## src/rtl/bus_arbiter_2to1.sv

```systemverilog
// bus_arbiter_2to1: two-requester round-robin arbiter in front of the
// interconnect's s0 slave port. A grant covers exactly one transfer and
// always returns through IDLE. Downstream command, read data and
// response pass through combinationally while a grant is held.
// Optional macro ARB_TIMEOUT_EN adds a stall timeout that ends a hung
// transfer with an error response (2'b11).
module bus_arbiter_2to1 #(
  parameter int unsigned ADDR_W         = 32,
  parameter int unsigned TIMEOUT_CYCLES = 255,
  parameter int unsigned TIMEOUT_W      = 8
) (
  input  logic              clk,
  input  logic              rst_n,
  input  logic [ADDR_W-1:0] u0_bus_addr,
  input  logic              u0_bus_read,
  input  logic              u0_bus_write,
  input  logic [31:0]       u0_bus_writedata,
  input  logic [3:0]        u0_bus_byteenable,
  output logic [31:0]       u0_bus_readdata,
  output logic [1:0]        u0_bus_response,
  output logic              u0_bus_waitrequest,
  input  logic [ADDR_W-1:0] u1_bus_addr,
  input  logic              u1_bus_read,
  input  logic              u1_bus_write,
  input  logic [31:0]       u1_bus_writedata,
  input  logic [3:0]        u1_bus_byteenable,
  output logic [31:0]       u1_bus_readdata,
  output logic [1:0]        u1_bus_response,
  output logic              u1_bus_waitrequest,
  output logic [ADDR_W-1:0] d_bus_addr,
  output logic              d_bus_read,
  output logic              d_bus_write,
  output logic [31:0]       d_bus_writedata,
  output logic [3:0]        d_bus_byteenable,
  input  logic [31:0]       d_bus_readdata,
  input  logic [1:0]        d_bus_response,
  input  logic              d_bus_waitrequest
);

  localparam int unsigned RESP_W = 2;
  localparam logic [RESP_W-1:0] RESP_TMO = 2'b11;

  // The stall counter must be able to reach the timeout value
  if (64'(TIMEOUT_CYCLES) >= (64'(1) << TIMEOUT_W)) begin : g_bad_tmo_cfg
    $error("bus_arbiter_2to1: TIMEOUT_CYCLES does not fit in TIMEOUT_W bits");
  end

  typedef enum logic [1:0] {
    IDLE = 2'd0,
    GNT0 = 2'd1,
    GNT1 = 2'd2
  } state_e;

  state_e state_q, state_d;
  logic   last_gnt_q, last_gnt_d;
  logic   req0, req1, gnt0, gnt1, xfer_done, tmo_hit;

  assign req0      = u0_bus_read | u0_bus_write;
  assign req1      = u1_bus_read | u1_bus_write;
  assign gnt0      = (state_q == GNT0);
  assign gnt1      = (state_q == GNT1);
  assign xfer_done = (d_bus_read | d_bus_write) & ~d_bus_waitrequest;

`ifdef ARB_TIMEOUT_EN
  logic [TIMEOUT_W-1:0] tmo_cnt_q, tmo_cnt_d;

  assign tmo_hit = (state_q != IDLE) && (tmo_cnt_q == TIMEOUT_W'(TIMEOUT_CYCLES));

  // Stall counter: zero while idle so every grant starts from zero
  always_comb begin
    tmo_cnt_d = tmo_cnt_q;
    if (state_q == IDLE) begin
      tmo_cnt_d = '0;
    end else if (d_bus_waitrequest) begin
      tmo_cnt_d = tmo_cnt_q + TIMEOUT_W'(1);
    end
  end
`else
  assign tmo_hit = 1'b0;
`endif

  // Next state: round-robin pick in IDLE, release after one transfer
  always_comb begin
    state_d    = state_q;
    last_gnt_d = last_gnt_q;
    unique case (state_q)
      IDLE: begin
        if (req0 && (!req1 || last_gnt_q)) begin
          state_d    = GNT0;
          last_gnt_d = 1'b0;
        end else if (req1) begin
          state_d    = GNT1;
          last_gnt_d = 1'b1;
        end
      end
      GNT0:    if (!req0 || xfer_done || tmo_hit) state_d = IDLE;
      GNT1:    if (!req1 || xfer_done || tmo_hit) state_d = IDLE;
      default: state_d = IDLE;
    endcase
  end

  // State registers; last_gnt resets to 1 so requester 0 wins first
  always_ff @(posedge clk) begin
    if (!rst_n) begin
      state_q    <= IDLE;
      last_gnt_q <= 1'b1;
`ifdef ARB_TIMEOUT_EN
      tmo_cnt_q  <= '0;
`endif
    end else begin
      state_q    <= state_d;
      last_gnt_q <= last_gnt_d;
`ifdef ARB_TIMEOUT_EN
      tmo_cnt_q  <= tmo_cnt_d;
`endif
    end
  end

  // Pass-through mux; timeout overrides the granted side's completion
  always_comb begin
    d_bus_addr         = '0;
    d_bus_read         = 1'b0;
    d_bus_write        = 1'b0;
    d_bus_writedata    = '0;
    d_bus_byteenable   = '0;
    u0_bus_readdata    = '0;
    u0_bus_response    = '0;
    u0_bus_waitrequest = 1'b1;
    u1_bus_readdata    = '0;
    u1_bus_response    = '0;
    u1_bus_waitrequest = 1'b1;
    if (gnt0) begin
      d_bus_addr         = u0_bus_addr;
      d_bus_read         = u0_bus_read;
      d_bus_write        = u0_bus_write;
      d_bus_writedata    = u0_bus_writedata;
      d_bus_byteenable   = u0_bus_byteenable;
      u0_bus_readdata    = d_bus_readdata;
      u0_bus_response    = d_bus_response;
      u0_bus_waitrequest = d_bus_waitrequest;
      if (tmo_hit) begin
        d_bus_read         = 1'b0;
        d_bus_write        = 1'b0;
        u0_bus_readdata    = '0;
        u0_bus_response    = RESP_TMO;
        u0_bus_waitrequest = 1'b0;
      end
    end
    if (gnt1) begin
      d_bus_addr         = u1_bus_addr;
      d_bus_read         = u1_bus_read;
      d_bus_write        = u1_bus_write;
      d_bus_writedata    = u1_bus_writedata;
      d_bus_byteenable   = u1_bus_byteenable;
      u1_bus_readdata    = d_bus_readdata;
      u1_bus_response    = d_bus_response;
      u1_bus_waitrequest = d_bus_waitrequest;
      if (tmo_hit) begin
        d_bus_read         = 1'b0;
        d_bus_write        = 1'b0;
        u1_bus_readdata    = '0;
        u1_bus_response    = RESP_TMO;
        u1_bus_waitrequest = 1'b0;
      end
    end
  end

endmodule

```

## config.mk

```make
export PLATFORM = asap7
export DESIGN_NAME = bus_arbiter_2to1
export DESIGN_NICKNAME = d
export VERILOG_FILES = /design/src/rtl/bus_arbiter_2to1.sv
export SDC_FILE = /design/constraint.sdc
export NUM_CORES = 1
export LEC_CHECK = 0
export BUFFER_PORTS_ARGS = -buffer_cell BUFx4_ASAP7_75t_R
export CORE_AREA = 1 1 10 10.2
export CORNER = TC
export CTS_BUF_LIST = BUFx4_ASAP7_75t_R BUFx8_ASAP7_75t_R BUFx16f_ASAP7_75t_R
export CTS_CLUSTER_DIAMETER = 5
export DETAILED_ROUTE_END_ITERATION = 16
export DIE_AREA = 0 0 11 11.2
export PLACE_DENSITY = 0.79
export SETUP_SLACK_MARGIN = 50.0
export SYNTH_ARGS = -nofsm -noshare
export SYNTH_HDL_FRONTEND = slang
export SYNTH_SLANG_ARGS = --single-unit
export TNS_END_PERCENT = 100
```

## constraint.sdc

```tcl
# times in ps, capacitances in fF
create_clock -name clk -period 280 [get_ports clk]
set_input_delay 70 -clock clk [delete_from_list [all_inputs] [get_ports clk]]
set_output_delay 70 -clock clk [all_outputs]
set_load 1 [all_outputs]
```

## Yosys cells after proc, flatten, opt, wreduce, memory -nomap -nowiden

Cells that the tools add are included.

| storage, ports and cells | value |
|---|---|
| bits in registers | 3 |
| latch bits | 0 |
| bits in writable memories | 0 |
| memory bits (read-only) | 0 |
| input bits | 177 |
| output and inout bits | 140 |
| logic and storage cells | 45 |
| memories kept | 0 |

| operators by class | value |
|---|---|
| $add $sub $neg | 0 |
| multipliers | 0 |
| div/mod/pow operators | 0 |
| $lt $le $gt $ge | 0 |
| equal/unequal tests | 5 |
| shift operators | 0 |
| muxes and demuxes | 23 |
| bitwise logic cells | 5 |
| reductions and logical operators | 10 |

Operator list:

| cell | count |
|---|---|
| 32-bit two-way mux | 6 |
| 2-bit two-way mux | 6 |
| 1-bit two-way mux | 8 |
| 4-bit two-way mux | 2 |
| 2-bit one-hot mux with 3 select lines | 1 |
| 2-bit by 1-bit inequality test with 1-bit output (second input constant) | 2 |
| 1-bit logical OR | 3 |
| 3-bit inequality test (second input constant) | 1 |
| 1-bit OR | 3 |
| 3-bit AND reduction | 1 |
| 2-bit by 1-bit == test with 1-bit output (second input constant) | 1 |
| 2-bit == test (second input constant) | 1 |
| 1-bit zero test | 2 |
| 2-bit zero test | 1 |
| 2-bit AND reduction | 1 |
| 2-bit nonzero test | 1 |
| 1-bit bitwise AND | 1 |
| 1-bit logical AND | 1 |
| 1-bit inverter | 1 |

## Logic depth before layout (Yosys ltp)

Gate-level depths: netlist (run 1).

| logic depth | value |
|---|---|
| depth in word-level cells | 8 |
| depth in mapped cells | 4 |
| gate-level depth less buffers | 3 |

## Least setup slack after synthesis (run 1)

No wires, ideal clock.

| timing path | value |
|---|---|
| path type | flip-flop to output port |
| start | reg state_q[1] |
| end | out d_bus_addr[0] |
| arrival time | 170.7 ps |
| path slack | 39.3 ps |
| stages on the path, launching flop included | 5 |
| path buffers | 1 |
| cells stage by stage | DFFHQNx1 > INVx3 > AND2x4 > BUFx6f > AO22x2 |

| between the ends | value |
|---|---|
| longest elaborated chain between the ends | 3 |
| elaborated cells between the ends (all ways) | 4 |
| those cells by class | 2 x eq/ne; 2 x mux |

RTL lines:

| item | RTL line | RTL |
|---|---|---|
| from (decl) | 54 | `state_e state_q, state_d;` |
| from (signal assigned) | 111 | `state_q <= state_d;` |
| 2-bit by 1-bit == test with 1-bit output | 60 | `assign gnt0 = (state_q == GNT0);` |
| 32-bit two-way mux | 132 | `if (gnt0) begin` |
| 32-bit two-way mux (*) | 149 | `if (gnt1) begin` |
| to (decl) | 30 | `output logic [ADDR_W-1:0] d_bus_addr,` |

Every way passes the cells marked *; elsewhere a longest branch is shown, timed or not.

## Worst setup path after layout (run 1)

| timing path | value |
|---|---|
| start | reg state_q[0] |
| end | out d_bus_writedata[18] |

| between the ends | value |
|---|---|
| longest elaborated chain between the ends | 3 |
| elaborated cells between the ends (all ways) | 4 |
| those cells by class | 2 x eq/ne; 2 x mux |

RTL lines:

| item | RTL line | RTL |
|---|---|---|
| 2-bit by 1-bit == test with 1-bit output | 60 |  |
| 32-bit two-way mux | 132 |  |
| 32-bit two-way mux (*) | 149 |  |
| to (decl) | 33 | `output logic [31:0] d_bus_writedata,` |

Marks and branches as above.

==> results of run 1 <==
[flip-flops by register name, indices dropped and copies added, names as in the netlist]
register / flops
state_q: 2
last_gnt_q: 1
[worst paths after layout]
| check | start | to | slack, ps | cells past startpoint |
|---|---|---|---|---|
| max | state_q[0] | d_bus_writedata[18] | -23 | 5 |
| min reg2reg | last_gnt_q | last_gnt_q | 77 | 3 |
| max reg2reg | state_q[1] | last_gnt_q | 59 | 7 |
| min | rst_n | last_gnt_q | 42 | 2 |
[cells by family (layout without fill, tap and decap cells)]
logic type / Yosys count / in the layout / share of synthesized area, %
AO/OA/AOI/OAI: 75 / 75 / 49.9
AND/OR/NAND/NOR: 78 / 79 / 32.6
buffers and inverters: 32 / 354 / 13.5
flip-flops: 3 / 3 / 4.04
[power groups by stage]
stage | logic [mW] | registers, mW | clock network (mW)
3_5_place_dp | 0.301 | 0.0175 | 0
6_report | 0.352 | 0.0167 | 0.0317
4_1_cts | 0.338 | 0.0167 | 0.0321
3_3_place_gp | 0.300 | 0.0174 | 0
2_1_floorplan | 0.127 | 0.0176 | 0
5_1_grt | 0.364 | 0.0168 | 0.0329
[layer usage]
metal	global-route usage (%)	up-vias	wire length, um
M1	-	1403	-
M2	25.6	1786	427
M3	25.0	421	627
M4	9.74	180	265
M5	7.35	2	163
M6	0	0	0
M7	0	-	0
[Yosys cell counts]
cell type	instances
AO22x2	70
AND3x1	68
BUFx2	11
BUFx3	10
BUFx6f	7
OA211x2	4
DFFHQNx1	3
AND2x4	2
INVx1	2
OR2x2	2
OR3x1	2
AND4x1	1
AND5x1	1
INVx2	1
INVx3	1
NAND3x1	1
NOR2x1	1
OAI21x1	1
[placed cells by master, fill, tap and decap left out]
cell / instances
BUFx4: 253
AO22x2: 70
AND3x1: 68
BUFx6f: 40
BUFx4f: 37
BUFx12f: 11
BUFx3: 9
OA211x2: 4
DFFHQNx1: 3
AND2x4: 2
OR3x1: 2
INVx1: 2
OR2x2: 2
INVx2: 1
INVx3: 1
AND4x1: 1
NOR2x1: 1
OAI21x1: 1
AND5x1: 1
NAND3x1: 1
AND2x2: 1
[what timing repair did]
item | in CTS | in global routing
gates resized for setup | 87 | 51
pin swaps | 2 | 6
setup buffers | 8 | 0
cloned | 6 | 1
endpoints found under the setup margin | 140 | 140
[layout make-up]
class | instances | area, um^2
fill | 435 | 19.3
timing repair buffer | 346 | 39.2
clock buffer | 4 | 0.408
inverter | 4 | 0.219
multi-input combinational | 154 | 17.9
sequential | 3 | 0.875
tap | 66 | 1.92
[per-stage QoR]
stage,utilization [%],setup TNS [ps],std cells
5_1_grt,75.9,-2836,577
2_1_floorplan,-,0,188
3_3_place_gp,68.8,0,558
3_5_place_dp,68.8,0,558
6_report,75.9,-2140,577
4_1_cts,73.9,-2072,576
==> flow_summary.json, run 1 <==
{
  "firstDrtPassIters": 4,
  "crit_path_end_kind": "output port",
  "status": "complete, but fails checks",
  "drtAntennaViolNets": 0,
  "ctsLongestPathBuffers": 2,
  "critPathBufInv": 3,
  "cp_top_family": "buffers and inverters",
  "coreArea_um2": 79.9,
  "fin_crit_sh_pct": 108,
  "max-vdd-ir-drop_mv": 2.38,
  "setup_viol": 140,
  "power_density_nw_per_um2": 6610,
  "place_ws_ps": 14.6,
  "rsz0062_at_grt": "true",
  "drtIter0Drc": 66,
  "die_h_um": 11.2,
  "io_buffer_count": 316,
  "crit_chain": "BUFx3 > AND2x2 > BUFx6f > AO22x2 > BUFx4",
  "maxSlewViolCount": 0,
  "combPwrFrac_pct": 87.9,
  "synthDistinctLibCells": 18,
  "antenna_cells": 0,
  "cts_tree": "built",
  "hpwl_mm": 1.24,
  "syn_area_per_cell_um2": 0.115,
  "ys_seq_area_share_pct": 4.04,
  "hold_violations": 0,
  "yosysTopAreaCell": "AO22x2",
  "final_nets": 689,
  "h-tree-depth": 1,
  "cp.arrival_ps": 233,
  "synth_area_um2": 21.6,
  "drive_gt1_share_pct": 84.3,
  "ys.warnings.count": 1,
  "synth_area_leaders": "AO22x2 47%, AND3x1 27%, BUFx6f 4.7%, BUFx3 4.0%, DFFHQNx1 4.0%",
  "netlist.area_leader.share_pct": 47.2,
  "grt_overflow": 0,
  "skew_ps": 0.740,
  "critPathKind": "reg -> out",
  "clockPowerShare_pct": 7.9,
  "cp_max_fo": 11,
  "syn2layout_area_growth_pct": 180,
  "fmax_ghz": 3.30,
  "globalplace.congestion": 0.591,
  "startpoint_type": "flop",
  "fin_hold_ws_ps": 42.3,
  "placed_area_um2": 54.9,
  "die_area_um2": 123,
  "crit_path_top_delay_cell": "DFFHQNx1",
  "slowest_delay_ps": 55,
  "power.switching_uw": 125,
  "hp-class": "in -> reg",
  "swShare_pct": 31.1,
  "ys_seq_elements": 3,
  "cts_buffers": 3,
  "start_util_pct": 27.1,
  "p_int_uw": 276,
  "clkTransAtPathRegs_ps": 10,
  "wl_per_cell_um": 2.57,
  "numClockSinks": 3,
  "p_seq_share_pct": 4.2,
  "worstPathRequired_ps": 210,
  "die_w_um": 11,
  "postLayoutSetupSlackWorst_ps": -23.0,
  "drt-total-wl_mm": 1.48,
  "clkLatencyLatePin_ps": 44,
  "syn_inst": 188,
  "drv_cap": 0,
  "viasPerCell": 6.57,
  "final_area_um2": 60.6,
  "grt_max_degree": 36,
  "postSynthNetCount": 365,
  "relSlewSlack_pct": 85.1,
  "clockRootBuffer": "BUFx4",
  "track_usage_pct": 13.7,
  "cts-hold-fix-buffers": 0,
  "p_leak_nw": 80.4,
  "drc": 0,
  "violations": "negative setup slack",
  "row_count": 33,
  "routed-via-count": 3792,
  "grt_pass1_vias": 3620,
  "fin_crit_ps": 303,
  "pin_count": 317,
  "fin_total_pwr_uw": 401,
  "tightestPinTransition_ps": 47.8,
  "grt_pass1_wl_mm": 2.11
}
No activity file was read; power rests on OpenSTA's default activity.
==> run 2: changes to the inputs <==
--- a/config.mk
+++ b/config.mk
@@ -12,7 +12,7 @@
 export CTS_CLUSTER_DIAMETER = 5
 export DETAILED_ROUTE_END_ITERATION = 16
 export DIE_AREA = 0 0 11 11.2
-export PLACE_DENSITY = 0.79
+export PLACE_DENSITY = 0.76
 export SETUP_SLACK_MARGIN = 50.0
 export SYNTH_ARGS = -nofsm -noshare
 export SYNTH_HDL_FRONTEND = slang
==> flow_summary.json, run 2 (synthesis gave the netlist of run 1 again) <==
{
  "clkTransAtPathRegs_ps": 10,
  "row_count": 33,
  "antenna_cells": 0,
  "final_nets": 676,
  "final_util_pct": 75.2,
  "worstPathRequired_ps": 210,
  "syn2layout_area_growth_pct": 177,
  "start_util_pct": 27.1,
  "pin_count": 317,
  "coreArea_um2": 79.9,
  "grt_pass1_vias": 3618,
  "io_buffer_count": 316,
  "fmax_ghz": 3.31,
  "fillers": 427,
  "final_cell_mix": "250 x BUFx4, 74 x BUFx6f, 70 x AO22x2, 68 x AND3x1, 9 x BUFx12f",
  "p_leak_nw": 80.6,
  "routed-via-count": 3734,
  "cts-hold-fix-buffers": 0,
  "largest_register_ffs": 2,
  "fin_crit_ps": 302,
  "numClockSinks": 3,
  "drtAntennaViolNets": 0,
  "largest-register": "state_q",
  "status": "complete, but fails checks",
  "power_density_nw_per_um2": 6700,
  "max-vdd-ir-drop_mv": 2.22,
  "fin_crit_sh_pct": 108,
  "cp.arrival_ps": 232,
  "viasPerCell": 6.62,
  "critPathKind": "reg -> out",
  "globalplace.congestion": 0.612,
  "relSlewSlack_pct": 76.8,
  "hp-class": "in -> reg",
  "cts_buffers": 3,
  "drive_gt1_share_pct": 83.9,
  "grt_max_degree": 41,
  "track_usage_pct": 13.2,
  "ctsLongestPathBuffers": 2,
  "top_regs": "state_q: 2 flops, last_gnt_q: 1 flops",
  "die_area_um2": 123,
  "hold_violations": 0,
  "tightestPinTransition_ps": 74.2,
  "hpwl_mm": 1.22,
  "drc": 0,
  "setup_viol": 140,
  "clockRootBuffer": "BUFx4",
  "die_h_um": 11.2,
  "h-tree-depth": 1,
  "cts_tree": "built",
  "skew_ps": 0.615,
  "clkLatencyLatePin_ps": 44,
  "wl_per_cell_um": 2.56,
  "grt_pass1_wl_mm": 2.03,
  "cp_max_fo": 40,
  "die_w_um": 11,
  "drv_cap": 0,
  "postLayoutSetupSlackWorst_ps": -21.7,
  "crit_path_end_kind": "output port",
  "rsz0062_at_grt": "true",
  "drt-total-wl_mm": 1.45,
  "drtIter0Drc": 58,
  "place_ws_ps": 15.8,
  "final_common_cell": "BUFx4",
  "maxSlewViolCount": 0,
  "startpoint_type": "flop",
  "firstDrtPassIters": 4,
  "grt_overflow": 0,
  "violations": "negative setup slack"
}
[run 2: cell types whose count changed in the layout (fill, tap and decap cells not counted)]
cell     before  now
BUFx3         9    3
BUFx5         0    1
BUFx4f       37    1
BUFx4       253  250
BUFx12f      11    9
AND2x2        1    0
BUFx6f       40   74
[run 2: worst paths after layout]
path                   start             endpoint  cells after the start  slack [ps]
setup / recovery  state_q[1]  u0_bus_readdata[22]                      3         -22
hold / removal         rst_n           last_gnt_q                      2          43
setup reg to reg  state_q[0]           state_q[0]                      5          66
hold reg to reg   last_gnt_q           last_gnt_q                      3          77
[run 2: layer usage]
layer	global-route usage [%]	up-vias	part of all wire, %	wire length [um]
M1	-	1376	-	-
M2	22.5	1731	28	403
M3	23.5	441	40	576
M4	11.0	184	19	272
M5	9.00	2	13	192
M6	0	0	0	0
M7	0	-	0	0
[run 2: worst max-delay path: stages (launching register included)]
cell      delay [ps]
DFFHQNx1          65
BUFx5             49
AND3x1            37
BUFx4             25
[run 2: through the flow]
stage / hold WS, ps / cells / setup TNS, ps / total power, mW / cell area, um^2
after floorplan: 64.3 / 188 / 0 / 0.145 / 21.6
after global placement: 76.4 / 554 / 0 / 0.316 / 54.6
after detailed placement: 76.9 / 554 / 0 / 0.317 / 54.6
after CTS: 42.4 / 562 / -2027 / 0.376 / 57.5
after global routing: 42.2 / 564 / -2746 / 0.416 / 60.0
final: 43.3 / 564 / -1986 / 0.402 / 60.0
[run 2: report_power, final]
group	switching [mW]	internal, mW
clock	0.00655	0.0252
sequential	0.00153	0.0153
combinational	0.115	0.238
total	0.123	0.279
[run 2: what timing repair did]
| item | in CTS | in global routing |
|---|---|---|
| pin swaps | 29 | 2 |
| endpoints found under the setup margin | 140 | 140 |
| setup buffers | 4 | 0 |
| gates cloned | 0 | 2 |
| resized for setup | 79 | 89 |
[run 2: final cells by class]
type	instances	area [um^2]	area share (%)
Inverter	4	0.219	0.364
Clock buffer	4	0.408	0.680
Sequential cell	3	0.875	1.46
Timing Repair Buffer	334	38.8	64.6
Multi-Input combinational cell	153	17.8	29.7
Tap cell	66	1.92	3.21
